==> config.mk <==
export PLATFORM = asap7
export DESIGN_NAME = axil_coproc_frontend
export DESIGN_NICKNAME = d
export VERILOG_FILES = /design/src/rtl/axil_coproc_frontend.sv
export SDC_FILE = /design/constraint.sdc
export NUM_CORES = 2
export LEC_CHECK = 0
export ABC_AREA = 1
export BUFFER_PORTS_ARGS = -buffer_cell BUFx4_ASAP7_75t_R
export CAP_MARGIN = 20
export CORE_MARGIN = 2
export CORE_UTILIZATION = 43
export CORNER = WC
export DETAILED_ROUTE_END_ITERATION = 8
export PLACE_DENSITY = 0.65
export REMOVE_ABC_BUFFERS = 1
export SLEW_MARGIN = 25
export SYNTH_ARGS = -nofsm -noshare
export SYNTH_HDL_FRONTEND = slang
export SYNTH_SLANG_ARGS = --single-unit
==> constraint.sdc <==
# times in ps, capacitances in fF
create_clock -name s_axi_aclk -period 482 [get_ports s_axi_aclk]
set_input_delay 72.3 -clock s_axi_aclk [delete_from_list [all_inputs] [get_ports s_axi_aclk]]
set_output_delay 72.3 -clock s_axi_aclk [all_outputs]
set_load 5 [all_outputs]
==> src/rtl/axil_coproc_frontend.sv <==
// AXI4-Lite slave front end for the crypto coprocessor: GPR bank, command FIFO, result writeback.
// Optional feature: define AXIL_FE_IRQ_EN to add the irq output and STATUS[10] irq_pending.
module axil_coproc_frontend #(
    parameter int ADDR_W    = 8,
    parameter int DATA_W    = 32,
    parameter int NUM_REGS  = 16,
    parameter int CMD_DEPTH = 4
) (
    input  logic                        s_axi_aclk,
    input  logic                        s_axi_aresetn,
    input  logic [ADDR_W-1:0]           s_axi_awaddr,
    input  logic                        s_axi_awvalid,
    output logic                        s_axi_awready,
    input  logic [DATA_W-1:0]           s_axi_wdata,
    input  logic [DATA_W/8-1:0]         s_axi_wstrb,
    input  logic                        s_axi_wvalid,
    output logic                        s_axi_wready,
    output logic [1:0]                  s_axi_bresp,
    output logic                        s_axi_bvalid,
    input  logic                        s_axi_bready,
    input  logic [ADDR_W-1:0]           s_axi_araddr,
    input  logic                        s_axi_arvalid,
    output logic                        s_axi_arready,
    output logic [DATA_W-1:0]           s_axi_rdata,
    output logic [1:0]                  s_axi_rresp,
    output logic                        s_axi_rvalid,
    input  logic                        s_axi_rready,
    output logic                        cmd_valid,
    input  logic                        cmd_ready,
    output logic [DATA_W-1:0]           cmd_data,
    input  logic                        res_valid,
    input  logic [$clog2(NUM_REGS)-1:0] res_idx,
    input  logic [DATA_W-1:0]           res_data
`ifdef AXIL_FE_IRQ_EN
    ,
    output logic                        irq
`endif
);

    localparam int IW = ADDR_W - 2;
    localparam int RW = $clog2(NUM_REGS);
    localparam int PW = $clog2(CMD_DEPTH);
    localparam int CW = PW + 1;
    localparam int SW = DATA_W / 8;
    localparam logic [IW-1:0] CMD_IDX  = IW'(NUM_REGS);
    localparam logic [IW-1:0] STAT_IDX = IW'(NUM_REGS + 1);
    localparam logic [CW-1:0] FULL_CNT = CW'(CMD_DEPTH);
    localparam logic [1:0] RESP_OKAY   = 2'b00;
    localparam logic [1:0] RESP_SLVERR = 2'b10;

    // Handshakes: a transfer occurs on any edge where valid && ready; once valid is
    // asserted the payload is held stable until that edge; responses hold until accepted.

    logic [DATA_W-1:0] regs [NUM_REGS];
    logic [DATA_W-1:0] fifo_mem [CMD_DEPTH];
    logic              aw_held, w_held, deferred;
    logic [IW-1:0]     aw_idx;
    logic [DATA_W-1:0] w_data;
    logic [SW-1:0]     w_strb;
    logic [PW-1:0]     wr_ptr, rd_ptr;
    logic [CW-1:0]     count;
    logic              irq_pending;

    logic              fifo_empty, fifo_full, push, pop;
    logic              wr_pending, wr_is_gpr, wr_defer, wr_commit, gpr_we, irq_clr;
    logic [1:0]        wr_resp;
    logic [IW-1:0]     ar_idx;
    logic [DATA_W-1:0] status, rd_word;
    logic [1:0]        rd_resp;
    logic              unused_ok;

    assign s_axi_awready = s_axi_aresetn && !aw_held && !s_axi_bvalid;
    assign s_axi_wready  = s_axi_aresetn && !w_held && !s_axi_bvalid;
    assign s_axi_arready = s_axi_aresetn && !s_axi_rvalid;

    assign fifo_empty = (count == '0);
    assign fifo_full  = (count == FULL_CNT);
    assign cmd_valid  = !fifo_empty;
    assign cmd_data   = fifo_empty ? '0 : fifo_mem[rd_ptr];
    assign pop        = cmd_valid && cmd_ready;

    // A GPR write colliding with a result writeback waits exactly one cycle, then lands on top.
    assign wr_pending = aw_held && w_held && !s_axi_bvalid;
    assign wr_is_gpr  = (aw_idx < CMD_IDX);
    assign wr_defer   = wr_pending && wr_is_gpr && res_valid && !deferred;
    assign wr_commit  = wr_pending && !wr_defer;
    assign gpr_we     = wr_commit && wr_is_gpr;
    assign push       = wr_commit && (aw_idx == CMD_IDX) && !fifo_full;
    assign irq_clr    = wr_commit && (aw_idx == STAT_IDX) && w_data[10];
    assign wr_resp    = (wr_is_gpr || (aw_idx == STAT_IDX) || ((aw_idx == CMD_IDX) && !fifo_full))
                        ? RESP_OKAY : RESP_SLVERR;

    assign ar_idx    = s_axi_araddr[ADDR_W-1:2];
    assign unused_ok = ^{s_axi_awaddr[1:0], s_axi_araddr[1:0], irq_clr};

    always_comb begin
        status            = '0;
        status[CW-1:0]    = count;
        status[8]         = fifo_empty;
        status[9]         = fifo_full;
        status[10]        = irq_pending;
        rd_word           = '0;
        rd_resp           = RESP_OKAY;
        if (ar_idx < CMD_IDX) begin
            rd_word = regs[ar_idx[RW-1:0]];
        end else if (ar_idx == STAT_IDX) begin
            rd_word = status;
        end else if (ar_idx != CMD_IDX) begin
            rd_resp = RESP_SLVERR;
        end
    end

    always_ff @(posedge s_axi_aclk) begin
        if (!s_axi_aresetn) begin
            aw_held      <= 1'b0;
            w_held       <= 1'b0;
            deferred     <= 1'b0;
            aw_idx       <= '0;
            w_data       <= '0;
            w_strb       <= '0;
            s_axi_bvalid <= 1'b0;
            s_axi_bresp  <= RESP_OKAY;
        end else begin
            if (s_axi_awvalid && s_axi_awready) begin
                aw_held <= 1'b1;
                aw_idx  <= s_axi_awaddr[ADDR_W-1:2];
            end
            if (s_axi_wvalid && s_axi_wready) begin
                w_held <= 1'b1;
                w_data <= s_axi_wdata;
                w_strb <= s_axi_wstrb;
            end
            if (wr_defer) begin
                deferred <= 1'b1;
            end
            if (wr_commit) begin
                deferred     <= 1'b0;
                s_axi_bvalid <= 1'b1;
                s_axi_bresp  <= wr_resp;
            end
            if (s_axi_bvalid && s_axi_bready) begin
                s_axi_bvalid <= 1'b0;
                aw_held      <= 1'b0;
                w_held       <= 1'b0;
            end
        end
    end

    // Writeback first, AXI bytes second: the later assignment wins on a deferred collision.
    always_ff @(posedge s_axi_aclk) begin
        if (!s_axi_aresetn) begin
            for (int i = 0; i < NUM_REGS; i++) begin
                regs[i] <= '0;
            end
        end else begin
            if (res_valid) begin
                regs[res_idx] <= res_data;
            end
            if (gpr_we) begin
                for (int b = 0; b < SW; b++) begin
                    if (w_strb[b]) begin
                        regs[aw_idx[RW-1:0]][b*8 +: 8] <= w_data[b*8 +: 8];
                    end
                end
            end
        end
    end

    always_ff @(posedge s_axi_aclk) begin
        if (!s_axi_aresetn) begin
            s_axi_rvalid <= 1'b0;
            s_axi_rdata  <= '0;
            s_axi_rresp  <= RESP_OKAY;
        end else if (s_axi_arvalid && s_axi_arready) begin
            s_axi_rvalid <= 1'b1;
            s_axi_rdata  <= rd_word;
            s_axi_rresp  <= rd_resp;
        end else if (s_axi_rvalid && s_axi_rready) begin
            s_axi_rvalid <= 1'b0;
        end
    end

    always_ff @(posedge s_axi_aclk) begin
        if (!s_axi_aresetn) begin
            wr_ptr <= '0;
            rd_ptr <= '0;
            count  <= '0;
        end else begin
            if (push) begin
                wr_ptr <= wr_ptr + 1'b1;
            end
            if (pop) begin
                rd_ptr <= rd_ptr + 1'b1;
            end
            case ({push, pop})
                2'b10:   count <= count + 1'b1;
                2'b01:   count <= count - 1'b1;
                default: count <= count;
            endcase
        end
    end

    always_ff @(posedge s_axi_aclk) begin
        if (push) begin
            fifo_mem[wr_ptr] <= w_data;
        end
    end

`ifdef AXIL_FE_IRQ_EN
    always_ff @(posedge s_axi_aclk) begin
        if (!s_axi_aresetn) begin
            irq_pending <= 1'b0;
        end else if (res_valid) begin
            irq_pending <= 1'b1;
        end else if (irq_clr) begin
            irq_pending <= 1'b0;
        end
    end
    assign irq = irq_pending;
`else
    assign irq_pending = 1'b0;
`endif

endmodule

## After elaboration in Yosys (flattened, before gate mapping)

Memories as Yosys holds them, arrays and structs flattened. A register that Yosys moved wholly into a read port is not among the register bits.
Index checks and enable logic that the tools add are counted.

| cells by class | value |
|---|---|
| add/subtract/negate cells | 4 |
| multiply operators | 0 |
| equal/unequal tests | 7 |
| mux-type cells | 40 |
| divide/modulo/power cells | 0 |
| reductions and logical operators | 38 |
| bitwise logic cells | 1 |
| shift operators | 0 |
| order comparisons | 2 |

Operator list:

| cell | count |
|---|---|
| two-way mux 32 bit | 4 |
| OR reduction 32 bit | 2 |
| two-way mux 1 bit | 25 |
| logical AND 1 bit | 21 |
| == test 6 x 5 -> 1 bit (second input constant) | 3 |
| < comparator 6 x 5 -> 1 bit (second input constant) | 2 |
| two-way mux 2 bit | 6 |
| two-way mux 4 bit | 3 |
| two-way mux 10 bit | 1 |
| zero test 1 bit | 8 |
| inequality test 6 x 5 -> 1 bit (second input constant) | 1 |
| case mux 3 bit (2 select lines) | 1 |
| adder 2 x 1 -> 2 bit (second input constant) | 2 |
| nonzero test 2 bit | 2 |
| OR reduction 2 bit | 2 |
| adder 3 x 1 -> 3 bit (second input constant) | 1 |
| == test 3 bit (second input constant) | 1 |
| zero test 3 bit | 1 |
| subtractor 3 x 1 -> 3 bit (second input constant) | 1 |
| == test 2 x 1 -> 1 bit (second input constant) | 1 |
| == test 2 bit (second input constant) | 1 |
| logical OR 1 bit | 2 |
| inverter 1 bit | 1 |

| storage, ports and cells | value |
|---|---|
| input bits | 97 |
| bits in latches | 0 |
| memories | 2 |
| bits in registers | 90 |
| memory bits (writable) | 640 |
| ROM bits | 0 |

Memories:

| name | depth | bits a word | read ports | clocked after memory_dff | wr ports | RTL line | text |
|---|---|---|---|---|---|---|---|
| regs | 16 | 32 | 1 | 0 | 16 | 54 | `logic [DATA_W-1:0] regs [NUM_REGS];` |
| fifo_mem | 4 | 32 | 1 | 1 | 1 | 55 | `logic [DATA_W-1:0] fifo_mem [CMD_DEPTH];` |

## Depth between registers and ports, before layout

| depth | value |
|---|---|
| depth in word-level cells | 13 |
| gate-level depth with buffers | 11 |
| mapped depth without buffers | 9 |

## Worst setup path before layout

No wires, ideal clock.

| path | value |
|---|---|
| path type | flip-flop to output port |
| start | reg count[0] |
| end | out cmd_data[10] |
| required time | 409.7 ps |
| setup slack | 26.3 ps |
| arrival | 383.4 ps |
| cell stages (with the launch flop) | 6 |
| cells stage by stage | DFFHQNx1 AND2x2 NAND2x1 INVx1 BUFx2 AOI21x1 |

| between the ends | value |
|---|---|
| cells in the longest elaborated chain, start to end | 2 |

Ends and longest elaborated chain:

| item | RTL line | text |
|---|---|---|
| from (decl) | 61 | `logic [CW-1:0] count;` |
| from (signal assigned) | 196 | `2'b10: count <= count + 1'b1;` |
| from (signal assigned) | 197 | `2'b01: count <= count - 1'b1;` |
| from (signal assigned) | 198 | `default: count <= count;` |
| zero test 3 bit | 76 | `assign fifo_empty = (count == '0);` |
| two-way mux 32 bit | 79 | `assign cmd_data = fifo_empty ? '0 : fifo_mem[rd_ptr];` |
| to (decl) | 30 | `output logic [DATA_W-1:0] cmd_data,` |

Every way passes these cells.

==> impl_metrics.csv <==
group,metric,value,unit
outcome,run_status,"finished with violations",
critical_path,worst_path_largest_cell_delay,122,ps
drt,routed_wire_length_per_instance,2.930,um
pwr,internal-power,2.309,mW
drt,routed_wirelength,17.94,mm
finish,antenna_cells,0,
pwr,switching_share,0.2777,
drt,routed-via-count,47900,
drt,firstDrtPassIters,4,
synth,cell_count_after_synthesis,5449,
grt,grt_util_all_layers,0.1128,
synth,netlist_area,650.5,sq um
critical_path,critical_path.endpoint_type,"output port",
cts,cts.path.max_buffers,3,
grt,global_route.overflow_total,0,
drt,route.m4.wl,1.910,mm
cts,cts-root-buf,"BUFx8",
grt,grt_max_degree,56,
finish,mostFrequentLayoutCells,"783 x OAI21x1, 774 x NAND2x1, 728 x DFFHQNx1",
sta,finalClockSkew,16.74,ps
pwr,net-switching-power,0.8921,mW
drt,wl_m3,8.719,mm
sta,number_of_slew_limit_violations_in_the_final_report,0,
floorplan,io_pins,171,
critical_path,path_max_fanout,12,
finish,final_core_utilization,0.4802,
cts,worst_skew_pair.late_latency,153,ps
drt,routed_via_density,7.823,
drt,detail_route.drc_violations,0,
finish,drive_gt1_frac,0.2767,
critical_path,critical_path.slowest_cell,"DFFHQNx3",
synth,yosys.area_share.adder,0,
pwr,ir_worst_vdd,0.002274,V
sta,timing.slew.headroom,0.2553,
synth,synth.avg_cell_area,0.1194,sq um
synth,synth-seq-area-share,0.3272,
outcome,violated_checks,"negative setup slack",
cts,cts_made_buffers,45,
synth,synth.distinct_cells,32,
drt,detail_route.wirelength.m2,6.908,mm
floorplan,initial_core_util,0.4340,
finish,finish.instance_area,719.8,sq um
sta,rsz0062_at_grt,"true",
critical_path,cp.arrival,510,ps
pwr,pwr-share-seq,0.460,
sta,final_min_period_over_clock_period,1.209,
grt,grt_first_pass_wirelength,25.67,mm
critical_path,crit_top_cell,"AO21x1",
floorplan,rows,143,
synth,synthFlopType,"DFFHQNx1",
cts,tritoncts,"done",
finish,most_common_library_cell_in_the_layout_ignoring_fill_and_taps,"OAI21x1",
synth,synth.ff_latch_count,730,
sta,max_slew.worst_pin.slew,238.3,ps
critical_path,setup_cp_type,"reg2out",
sta,clock_period_minus_final_worst_setup_slack,582.7,ps
floorplan,die_w,42.90,um
cts,clock_sinks,730,
critical_path,start_kind,"flip-flop",
finish,final_nets,5830,
place,gp_congestion,0.5805,
synth,yosys.area_share.xor_xnor,0.0002465,
finish,synthToLayoutAreaGrowth,10.65,%
sta,timing_hold_violations_final,0,
pwr,p_clk_frac,0.364,
cts,ctsHtreeMaxLevel,2,
place,numPortBuffers,164,
pwr,comb_power_share,0.176,
grt,grt_pass1_vias,41960,
synth,post_synth_and_or_nand_nor_area_fraction,0.2132,
critical_path,path_cells,"INVx6 > BUFx12f > AO21x1 > AO21x1 > AOI21x1 > BUFx6f",
floorplan,dieHeight,42.90,um
synth,async_reset_ff_frac,0,
synth,synthesis_warnings,1,
drt,ant_nets,0,
sta,finalWorstSetupSlack,-100.7,ps
synth,compound_cell_area_share_of_the_yosys_netlist,0.3579,
sta,setup_viol,32,
drt,initialDrtViolationCount,633,
place,dp_hpwl,12.20,mm
sta,fmax,1716,MHz
floorplan,dieArea,0.001840,sq mm
critical_path,worstPathRequired,410,ps
floorplan,design.core.area,0.001499,sq mm
hold_path,hold_path_class,"in2reg",
synth,main_combinational_cell_family_by_area_after_synthesis,"compound AO/OA/AOI/OAI gates",
place,placedInstanceArea,684.3,sq um
pwr,power_density,4463,mW/mm^2
cts,clkSlewWorstSetupHoldPaths,23,ps
run,drv.max_cap_violation_count,0,
pwr,power.static_leakage,11080,nW
## Yosys cell counts (2+ instances only)
cell type	instances	area (sq um)
BUFx3	39	3.412
AOI21x1	249	29.04
BUFx6f	33	4.811
BUFx12f	10	2.624
OA21x2	624	63.69
OR3x1	16	1.400
AND3x1	20	1.750
INVx1	656	28.69
AND4x1	4	0.4082
OAI21x1	783	91.33
BUFx4	2	0.2041
NOR2x1	574	50.21
OA211x2	19	2.216
NOR2x2	3	0.4374
BUFx5	3	0.3499
OAI22x1	6	0.8748
AO21x1	258	22.57
NAND2x1	779	68.15
INVx2	4	0.2333
BUFx4f	38	4.432
BUFx2	291	21.21
NAND2x2	2	0.2916
AND2x2	160	14.00
NOR3x1	7	1.123
AOI211x1	132	23.09
NAND3x1	2	0.3208
DFFHQNx1	730	212.9
## worst paths after layout
| check | end | from | slack, ps | depth (start not counted) |
|---|---|---|---|---|
| max | cmd_data[24] | flip-flop | -101 | 6 |
| min | regs[3][7] | res_data[7] | 13 | 4 |
| max reg2reg | fifo_mem[3][16] | count[1] | 9 | 10 |
| min reg2reg | fifo_mem[1][15] | fifo_mem[1][15] | 75 | 1 |
## layout make-up
| cell class | instances | area [sq um] |
|---|---|---|
| clock buffer | 70 | 18.36 |
| clock inverter | 9 | 1.385 |
| fill | 7685 | 779.2 |
| inverter | 660 | 29.67 |
| multi-input combinational | 3642 | 372.3 |
| sequential | 730 | 212.9 |
| tap | 358 | 10.44 |
| tie | 2 | 0.08748 |
| timing repair buffer | 652 | 74.64 |
## what timing repair did
action | in CTS | in global routing
hold buffers | 77 | 0
setup buffers | 6 | 8
gates resized for setup | 95 | 32
pin swaps | 19 | 7
setup endpoints to repair | 34 | 64
cloned | 2 | 4
hold endpoints to repair | 41 | 0
## routing by layer
layer,part of all wire,GRT usage,up-vias
M7,0,0,-
M1,-,-,18150
M5,0.022,0.01797,2
M6,0.000056,0,0
M4,0.11,0.02677,216
M2,0.38,0.2696,26940
M3,0.49,0.2314,2597
## worst max-delay path: cells and delay by family (launching register included)
| family | cells | cell delay [ps] |
|---|---|---|
| flip-flops | 1 | 122 |
| AO/OA/AOI/OAI | 3 | 110 |
| buffers and inverters | 3 | 117 |
## power by group through the flow
stage | clock network (mW) | registers, mW | logic [mW]
2_1_floorplan | 0 | 1.53 | 0.333
3_3_place_gp | 0 | 1.52 | 0.516
6_report | 1.17 | 1.48 | 0.565
3_5_place_dp | 0 | 1.52 | 0.520
4_1_cts | 1.17 | 1.48 | 0.554
5_1_grt | 1.22 | 1.48 | 0.586
## metrics by stage
| step | hold slack [ps] | instances | TNS (ps) | total power, mW | worst slack [ps] |
|---|---|---|---|---|---|
| after floorplan | 73.24 | 5034 | -211589 | 1.858 | -1386 |
| after global placement | 74.42 | 5904 | -20.85 | 2.040 | -3.151 |
| after detailed placement | 75.34 | 5918 | -98.28 | 2.045 | -4.940 |
| after CTS | 1.193 | 6082 | -3257 | 3.203 | -111.8 |
| after global routing | 2.233 | 6123 | -3645 | 3.279 | -122.1 |
| final | 12.52 | 6123 | -2903 | 3.213 | -100.7 |
## flip-flops by register name (all words and copies together) (netlist names), 2 cells and up, named ones only
signal,count
aw_idx,6
count,3
fifo_mem,128
rd_ptr,2
regs,512
s_axi_rdata,32
w_data,32
w_strb,4
wr_ptr,2
## cell families after synthesis
family	after synthesis
other	1
buffers and inverters	1076
xor gates and xnor gates	1
AOI/OAI and AO/OA	2071
DFF	730
and+or+nand+nor	1570
No activity file was read; power rests on OpenSTA's default activity.
